--- config.mk ---
export PLATFORM = asap7
export DESIGN_NAME = dp_ram_resp_flat
export DESIGN_NICKNAME = d
export VERILOG_FILES = /design/src/rtl/dp_ram_resp_if.sv /design/src/rtl/dp_ram_resp.sv /design/src/flat_wrapper.sv
export SDC_FILE = /design/constraint.sdc
export NUM_CORES = 1
export LEC_CHECK = 0
export BUFFER_PORTS_ARGS = -buffer_cell BUFx2_ASAP7_75t_R
export CAP_MARGIN = 20
export CORE_MARGIN = 1
export CORE_UTILIZATION = 50
export CORNER = BC
export CTS_CLUSTER_DIAMETER = 8
export DETAILED_ROUTE_END_ITERATION = 16
export PLACE_DENSITY_LB_ADDON = 0.05
export SLEW_MARGIN = 20
export SYNTH_ARGS = -nofsm -noshare
export SYNTH_HDL_FRONTEND = slang
export SYNTH_SLANG_ARGS = --single-unit
--- constraint.sdc ---
# times in ps, capacitances in fF
create_clock -name clk -period 330 [get_ports clk]
set_input_delay 16.5 -clock clk [delete_from_list [all_inputs] [get_ports clk]]
set_output_delay 16.5 -clock clk [all_outputs]
set_load 5 [all_outputs]
--- src/rtl/dp_ram_resp_if.sv ---
// Request/response bundle for dp_ram_resp: write port, read port, registered
// read response and the init_done status flag.
interface dp_ram_resp_if #(
   parameter int ADDR_WIDTH = 4,
   parameter int DATA_WIDTH = 8
);
   logic                  wr_enb;
   logic [ADDR_WIDTH-1:0] wr_addr;
   logic [DATA_WIDTH-1:0] wr_data;
   logic                  rd_enb;
   logic [ADDR_WIDTH-1:0] rd_addr;
   logic [DATA_WIDTH-1:0] rd_data;
   logic                  rd_valid;
   logic                  init_done;

   modport master (
      output wr_enb, wr_addr, wr_data, rd_enb, rd_addr,
      input  rd_data, rd_valid, init_done
   );

   modport slave (
      input  wr_enb, wr_addr, wr_data, rd_enb, rd_addr,
      output rd_data, rd_valid, init_done
   );
endinterface

--- src/rtl/dp_ram_resp.sv ---
// Dual-port RAM with a post-reset clear sweep and a registered, 1-cycle read response.
// Macro RAM_WR_BYPASS_EN: same-address read-during-write returns the new data (write-first).
//
// state | meaning
// ------+---------------------------------------------------------------
// INIT  | clearing one word per cycle, requests ignored, init_done = 0
// RUN   | normal operation, requests accepted, init_done = 1
module dp_ram_resp #(
   parameter int ADDR_WIDTH = 4,
   parameter int DATA_WIDTH = 8
) (
   input  logic             clk,
   input  logic             rst,
   dp_ram_resp_if.slave     bus
);
   localparam int DEPTH = 2 ** ADDR_WIDTH;
   localparam logic [ADDR_WIDTH:0] CLR_LAST = (ADDR_WIDTH + 1)'(DEPTH - 1);

   typedef enum logic {INIT, RUN} state_t;

   state_t                state, state_nxt;
   logic [ADDR_WIDTH:0]   clr_cnt, clr_cnt_nxt;
   logic [DATA_WIDTH-1:0] mem [DEPTH];
   logic [DATA_WIDTH-1:0] rd_word;
   logic [DATA_WIDTH-1:0] rd_data_q;
   logic                  rd_valid_q;
   logic                  wr_accept;
   logic                  rd_accept;

   always_ff @(posedge clk) begin
      if (rst) begin
         state   <= INIT;
         clr_cnt <= '0;
      end else begin
         state   <= state_nxt;
         clr_cnt <= clr_cnt_nxt;
      end
   end

   always_comb begin
      state_nxt   = state;
      clr_cnt_nxt = clr_cnt;
      case (state)
         INIT: begin
            clr_cnt_nxt = clr_cnt + 1'b1;
            if (clr_cnt == CLR_LAST) begin
               state_nxt   = RUN;
               clr_cnt_nxt = '0;
            end
         end
         RUN:     state_nxt = RUN;
         default: state_nxt = INIT;
      endcase
   end

   assign wr_accept = (state == RUN) && bus.wr_enb;
   assign rd_accept = (state == RUN) && bus.rd_enb;

   always_ff @(posedge clk) begin
      if (!rst) begin
         if (state == INIT)
            mem[clr_cnt[ADDR_WIDTH-1:0]] <= '0;
         else if (wr_accept)
            mem[bus.wr_addr] <= bus.wr_data;
      end
   end

`ifdef RAM_WR_BYPASS_EN
   assign rd_word = (wr_accept && (bus.wr_addr == bus.rd_addr)) ? bus.wr_data
                                                                : mem[bus.rd_addr];
`else
   // Array read in the same edge as the write sees the old contents.
   assign rd_word = mem[bus.rd_addr];
`endif

   always_ff @(posedge clk) begin
      if (rst) begin
         rd_data_q  <= '0;
         rd_valid_q <= 1'b0;
      end else begin
         rd_valid_q <= rd_accept;
         if (rd_accept)
            rd_data_q <= rd_word;
      end
   end

   assign bus.rd_data   = rd_data_q;
   assign bus.rd_valid  = rd_valid_q;
   assign bus.init_done = (state == RUN);
endmodule

--- src/flat_wrapper.sv ---
// flat-port wrapper written by rule: the top's interface ports become plain ports
module dp_ram_resp_flat 
#(
   parameter int ADDR_WIDTH = 4,
   parameter int DATA_WIDTH = 8
)
  (clk, rst, bus_wr_enb, bus_wr_addr, bus_wr_data, bus_rd_enb, bus_rd_addr, bus_rd_data, bus_rd_valid, bus_init_done);
  dp_ram_resp_if #(.ADDR_WIDTH(ADDR_WIDTH), .DATA_WIDTH(DATA_WIDTH)) bus_i ();
  input  logic clk;
  input  logic rst;
  input wire logic [$bits(bus_i.wr_enb)-1:0] bus_wr_enb;
  input wire logic [$bits(bus_i.wr_addr)-1:0] bus_wr_addr;
  input wire logic [$bits(bus_i.wr_data)-1:0] bus_wr_data;
  input wire logic [$bits(bus_i.rd_enb)-1:0] bus_rd_enb;
  input wire logic [$bits(bus_i.rd_addr)-1:0] bus_rd_addr;
  output wire logic [$bits(bus_i.rd_data)-1:0] bus_rd_data;
  output wire logic [$bits(bus_i.rd_valid)-1:0] bus_rd_valid;
  output wire logic [$bits(bus_i.init_done)-1:0] bus_init_done;
  assign bus_i.wr_enb = bus_wr_enb;
  assign bus_i.wr_addr = bus_wr_addr;
  assign bus_i.wr_data = bus_wr_data;
  assign bus_i.rd_enb = bus_rd_enb;
  assign bus_i.rd_addr = bus_rd_addr;
  assign bus_rd_data = bus_i.rd_data;
  assign bus_rd_valid = bus_i.rd_valid;
  assign bus_init_done = bus_i.init_done;
  dp_ram_resp #(.ADDR_WIDTH(ADDR_WIDTH), .DATA_WIDTH(DATA_WIDTH)) u_core (.clk(clk), .rst(rst), .bus(bus_i));
endmodule
==> results.sh, run 1 <==
export IMPL_crit_arrival_ps=315
export IMPL_synthesis_nets=798
export IMPL_setup_viol=0
export IMPL_worstSetupPathType="flip-flop to flip-flop"
export IMPL_layout_common_cells="DFFHQNx1 (143), NAND2x1 (102), INVx1 (71)"
export IMPL_crit_path_cell_trace="INVx1 -> AO31x2 -> AOI221x1 -> NAND2x1 -> AOI21x1"
export IMPL_syn_avg_cell_area_um2=0.130
export IMPL_ys_types=27
export IMPL_end_kind="flip-flop"
export IMPL_hold_start="bus_rd_enb"
export IMPL_postSynthCellCount=778
export IMPL_slew_viol_final=0
export IMPL_yosysWarningCount=1
export IMPL_grt_pass1_wl_um=3650
export IMPL_drive_gt1_share_pct=22.7
export IMPL_maxCapViolCount=0
export IMPL_via_count=7516
export IMPL_ant_nets=0
export IMPL_grt_pass1_vias=6563
export IMPL_hold_class="input pin to flip-flop"
export IMPL_dr_pass1_iters=4
export IMPL_critPathLaunchType="flip-flop"
export IMPL_cts_root_buf="BUFx4"
export IMPL_clk_pin_slew_worst_paths_ps=13
export IMPL_min_period_over_period_pct=78.3
export IMPL_wl_per_cell_um=2.65
export IMPL_start_util_pct=50.9
export IMPL_worstPathRequired_ps=387
export IMPL_ios=30
export IMPL_cts_tree="built"
export IMPL_dp_hpwl_um=1650
export IMPL_peakVddDrop_mv=4.15
export IMPL_port_buffers=29
export IMPL_routed_wl_um=2420
export IMPL_worstPathBufferInverterCount=1
export IMPL_chipWidth_um=16.2
export IMPL_fin_skew_ps=4.14
export IMPL_p_total_w=0.00161
export IMPL_finalWeightedCongestion=0.583
export IMPL_max_freq_ghz=3.87
export IMPL_rsz0062_at_grt="false"
export IMPL_die_area_um2=263
export IMPL_core_area_um2=199
export IMPL_yosys_area_top_type_share_pct=41.2
export IMPL_fin_setup_tns_ps=0
export IMPL_cts_buffers=17
export IMPL_numClockSinks=143
export IMPL_grt_use_total_pct=11.2
export IMPL_critPathLaunch="u_core.bus.init_done$_SDFF_PP0_"
export IMPL_rows=52
export IMPL_ys_seq_elements=143
export IMPL_crit_slowest_cell="NAND2x1"
export IMPL_max_slew_margin_pct=40.0
export IMPL_synth_area_um2=101
export IMPL_ys_seq_area_share_pct=41.2
export IMPL_die_y_um=16.2
export IMPL_critPathTopFamily="compound AO/OA/AOI/OAI gates"
export IMPL_finalCriticalPeriod_ps=258
export IMPL_overflow=0
export IMPL_syn_to_final_growth_pct=8.40
export IMPL_status="completed"
export IMPL_nets=817
export IMPL_slowest_delay_ps=70
export IMPL_yosysTopAreaCell="DFFHQNx1"
export IMPL_p_leak_nw=71.0
export IMPL_clockBufferDepth=2
export IMPL_worst_pin_slew_ps=192
export IMPL_post_route_drc_count=0
export IMPL_power_density_nw_per_um2=14700
export IMPL_fin_hold_ws_ps=2.27
export IMPL_synth_area_top_cells="DFFHQNx1 (41%), NAND2x1 (8.8%), OA211x2 (6.8%)"
export IMPL_cts_resized=0
export IMPL_reg2reg_slack_ps=72
export IMPL_crit_fanout=13
export IMPL_worstSkewPairLatency_ps=63
export IMPL_vias_per_cell=8.23
export IMPL_cts_setup_buffers=0
export IMPL_grt_max_degree=107
export IMPL_hold_viol=0
export IMPL_dr_first_iter_drc_count=213
export IMPL_htreeDepth=4
export IMPL_diodes=0
export IMPL_reg2reg_from="u_core.bus.init_done$_SDFF_PP0_"
export IMPL_final_common_cell="DFFHQNx1"
==> per-layer routing <==
metal	up-vias	share of wire (%)	global-route usage [%]	wire [µm]
M3	452	48	21.9	1170
M4	47	8.6	2.17	208
M2	4229	41	28.1	990
M7	-	0	0	0
M1	2788	-	-	-
M6	0	0	0	0
M5	0	1.8	2.51	44
==> cell usage after synthesis <==
cell type	instances
BUFx2	59
AND3x1	53
OR2x2	3
OA211x2	59
INVx4	1
OAI21x1	48
AO31x2	4
NOR2x1	2
AOI221x1	4
AND2x2	10
OR3x1	51
AO21x1	32
AND4x1	34
NAND2x1	102
AO22x1	1
AOI21x1	58
AOI22x1	1
AO33x2	8
OR4x1	21
BUFx3	4
XNOR2x2	2
OA31x2	2
OR5x1	1
INVx1	71
BUFx4f	1
DFFHQNx1	143
AO221x1	3
==> flip-flops by register name (all words and copies together) (netlist names) <==
name                  flops
u_core.bus.rd_data        8
u_core.bus.init_done      1
u_core.mem              128
u_core.bus.rd_valid       1
u_core.clr_cnt            5
==> worst paths after layout <==
| check | to | depth (start not counted) |
|---|---|---|
| setup / recovery | u_core.mem[7][2]$_DFFE_PP_ | 5 |
| hold / removal | u_core.bus.rd_valid$_SDFF_PP0_ | 5 |
| setup reg to reg | u_core.mem[7][2]$_DFFE_PP_ | 5 |
| hold reg to reg | u_core.mem[0][0]$_DFFE_PP_ | 1 |
==> area by class of cell <==
cell class	count	area, µm²
multi-input combinational	499	51.5
sequential	143	41.7
clock inverter	6	0.510
fill	1062	89.0
inverter	72	3.19
clock buffer	25	4.81
tap	104	3.03
timing repair buffer	64	4.91
==> metrics by stage <==
stage / utilization (%) / cells / cell area [µm²] / setup WS (ps)
after floorplan: - / 778 / 101 / 107
after global placement: 51.7 / 860 / 103 / 76.4
after detailed placement: 51.7 / 860 / 103 / 72.6
after CTS: 55.2 / 913 / 110 / 76.9
after global routing: 55.2 / 913 / 110 / 62.6
final: 55.2 / 913 / 110 / 71.7
==> power breakdown <==
part / internal (W) / total [W] / switching, W
Combinational: 0.0000688 / 0.000155 / 0.0000859
Clock: 0.000410 / 0.000682 / 0.000272
Sequential: 0.000727 / 0.000771 / 0.0000444
==> repair_timing <==
| action | CTS | global route |
|---|---|---|
| endpoints found under the setup margin | 0 | 0 |
| hold buffers | 22 | 0 |
| endpoints found under the hold margin | 42 | 0 |
==> worst min-delay path, delay by kind of cell <==
family / cells / cell delay, ps
buf+inv: 4 / 49
simple gates: 1 / 11
==> kinds of logic (layout without fill, tap and decap cells) <==
logic type / count (synthesis) / after routing / synth area share, %
AND/OR/NAND/NOR: 277 / 277 / 24.8
AO/OA/AOI/OAI: 220 / 220 / 25.8
flip-flops: 143 / 143 / 41.2
buffers and inverters: 136 / 167 / 7.87
XOR/XNOR: 2 / 2 / 0.317
Power figures use the tool's default switching activity.
==> run 2, diff against run 1 <==
- clock period: 330 -> 270 ps (I/O delays scaled with it)
==> results.sh, run 2 (synthesis gave the netlist of run 1 again) <==
export IMPL_rows=52
export IMPL_ant_nets=0
export IMPL_htreeDepth=4
export IMPL_grt_max_degree=86
export IMPL_clkPwrFrac_pct=46.5
export IMPL_worstSkewPairLatency_ps=63
export IMPL_setup_ws_ps=24.6
export IMPL_grt_pass1_vias=6585
export IMPL_maxCapViolCount=0
export IMPL_cts_resized=0
export IMPL_worst_pin_slew_ps=147
export IMPL_drive_gt1_share_pct=23.4
export IMPL_end_kind="flip-flop"
export IMPL_numClockSinks=143
export IMPL_post_route_drc_count=0
export IMPL_postCtsHoldBufs=25
export IMPL_chipWidth_um=16.2
export IMPL_final_area_um2=111
export IMPL_die_area_um2=263
export IMPL_max_slew_margin_pct=54.1
export IMPL_core_area_um2=199
export IMPL_nets=823
export IMPL_regMostFlops="u_core.mem"
export IMPL_hold_start="bus_wr_data[7]"
export IMPL_power_share_sequential_pct=44.4
export IMPL_slowest_delay_ps=46
export IMPL_worstPathRequired_ps=321
export IMPL_reg2reg_slack_ps=25
export IMPL_crit_path_cell_trace="INVx1 -> AND3x1 -> BUFx6f -> NAND2x1 -> OR3x1 -> OAI21x1"
export IMPL_cts_setup_buffers=0
export IMPL_slew_viol_final=0
export IMPL_finish_utilization_pct=56.1
export IMPL_pre_cts_slack_ps=27.4
export IMPL_status="completed"
export IMPL_cts_buffers=17
export IMPL_switchingPower_w=0.000488
export IMPL_hold_class="input pin to flip-flop"
export IMPL_crit_slowest_cell="NAND2x1"
export IMPL_critPathLaunch="u_core.bus.init_done$_SDFF_PP0_"
export IMPL_critPathLaunchType="flip-flop"
export IMPL_final_common_cell="DFFHQNx1"
export IMPL_wl_per_cell_um=2.60
export IMPL_crit_arrival_ps=297
export IMPL_hold_viol=0
export IMPL_finalWeightedCongestion=0.589
export IMPL_fill_cells=1011
export IMPL_clockBufferDepth=2
export IMPL_clk_pin_slew_worst_paths_ps=12
export IMPL_port_buffers=29
export IMPL_peakVddDrop_mv=5.89
export IMPL_fin_hold_ws_ps=6.44
export IMPL_min_period_over_period_pct=90.9
export IMPL_reg2reg_from="u_core.bus.init_done$_SDFF_PP0_"
export IMPL_p_sw_share_pct=23.0
export IMPL_layout_common_cells="DFFHQNx1 (143), NAND2x1 (102), INVx1 (71)"
export IMPL_p_leak_nw=73.0
export IMPL_worstSetupPathType="flip-flop to flip-flop"
export IMPL_grt_pass1_wl_um=3620
export IMPL_vias_per_cell=8.03
export IMPL_dr_pass1_iters=4
export IMPL_dp_hpwl_um=1620
export IMPL_largest_reg_flops=128
export IMPL_power_density_nw_per_um2=19000
export IMPL_max_freq_ghz=4.07
export IMPL_via_count=7391
export IMPL_internal_power_w=0.00163
export IMPL_dr_first_iter_drc_count=240
export IMPL_die_y_um=16.2
export IMPL_grt_use_total_pct=11.1
export IMPL_fin_setup_tns_ps=0
export IMPL_seq_area_um2=41.7
export IMPL_start_util_pct=50.9
export IMPL_diodes=0
export IMPL_postPlaceCellArea_um2=103
export IMPL_setup_viol=0
export IMPL_multi_input_area_um2=51.5
export IMPL_finalCriticalPeriod_ps=245
export IMPL_overflow=0
export IMPL_pwr_share_comb_pct=9.0
export IMPL_syn_to_final_growth_pct=10.2
export IMPL_crit_fanout=39
export IMPL_fin_skew_ps=4.23
export IMPL_cts_root_buf="BUFx4"
export IMPL_rsz0062_at_grt="false"
export IMPL_cts_tree="built"
export IMPL_routed_wl_um=2390
export IMPL_ios=30
## run 2: cell types whose count changed in the layout (fill, tap and decap cells not counted), sizes merged
| cell | delta |
|---|---|
| BUF | +10 |
| INV | -3 |
## run 2: layout make-up
class / count / area share (%)
clock inverters: 3 / 0.196
multi-input cells: 499 / 46.2
inverters: 72 / 2.86
well taps: 104 / 2.72
flip-flops and latches: 143 / 37.4
repair buffers: 70 / 5.00
clock buffers: 29 / 5.62
## run 2: worst paths after layout
check	end	depth (start not counted)
setup / recovery	u_core.mem[3][2]$_DFFE_PP_	6
setup reg to reg	u_core.mem[3][2]$_DFFE_PP_	6
hold / removal	u_core.mem[5][7]$_DFFE_PP_	5
hold reg to reg	u_core.mem[12][4]$_DFFE_PP_	1
## run 2: critical path: cells and delay by family (launching register included)
kind	cells	cell delay, ps
flip-flops	1	38
AO/OA/AOI/OAI	1	7
AND/OR/NAND/NOR	3	113
buffers and inverters	2	60
## run 2: metrics by stage
| step | std cells | total power (W) |
|---|---|---|
| finish | 920 | 0.00212 |
| global route | 920 | 0.00216 |
| CTS | 920 | 0.00212 |
| detailed placement | 863 | 0.00115 |
| global placement | 863 | 0.00115 |
| floorplan | 778 | 0.00111 |
## run 2: layer usage
metal  vias to the layer above  share of wire (%)  wire (µm)  global-route usage, %
M1                        2801                  -          -                      -
M2                        4083                 40        944                   27.1
M3                         456                 49       1160                   21.5
M4                          51                 10        239                   3.23
M5                           0                1.8         43                   2.26
M6                           0                  0          0                      0
M7                           -                  0          0                      0
## run 2: power by group through the flow
stage                     clock [W]  sequential (W)  combinational, W
after floorplan                   0        0.000962          0.000152
after global placement            0        0.000966          0.000180
after detailed placement          0        0.000966          0.000182
after CTS                  0.000989        0.000943          0.000190
after global routing        0.00101        0.000945          0.000199
final                      0.000986        0.000942          0.000192
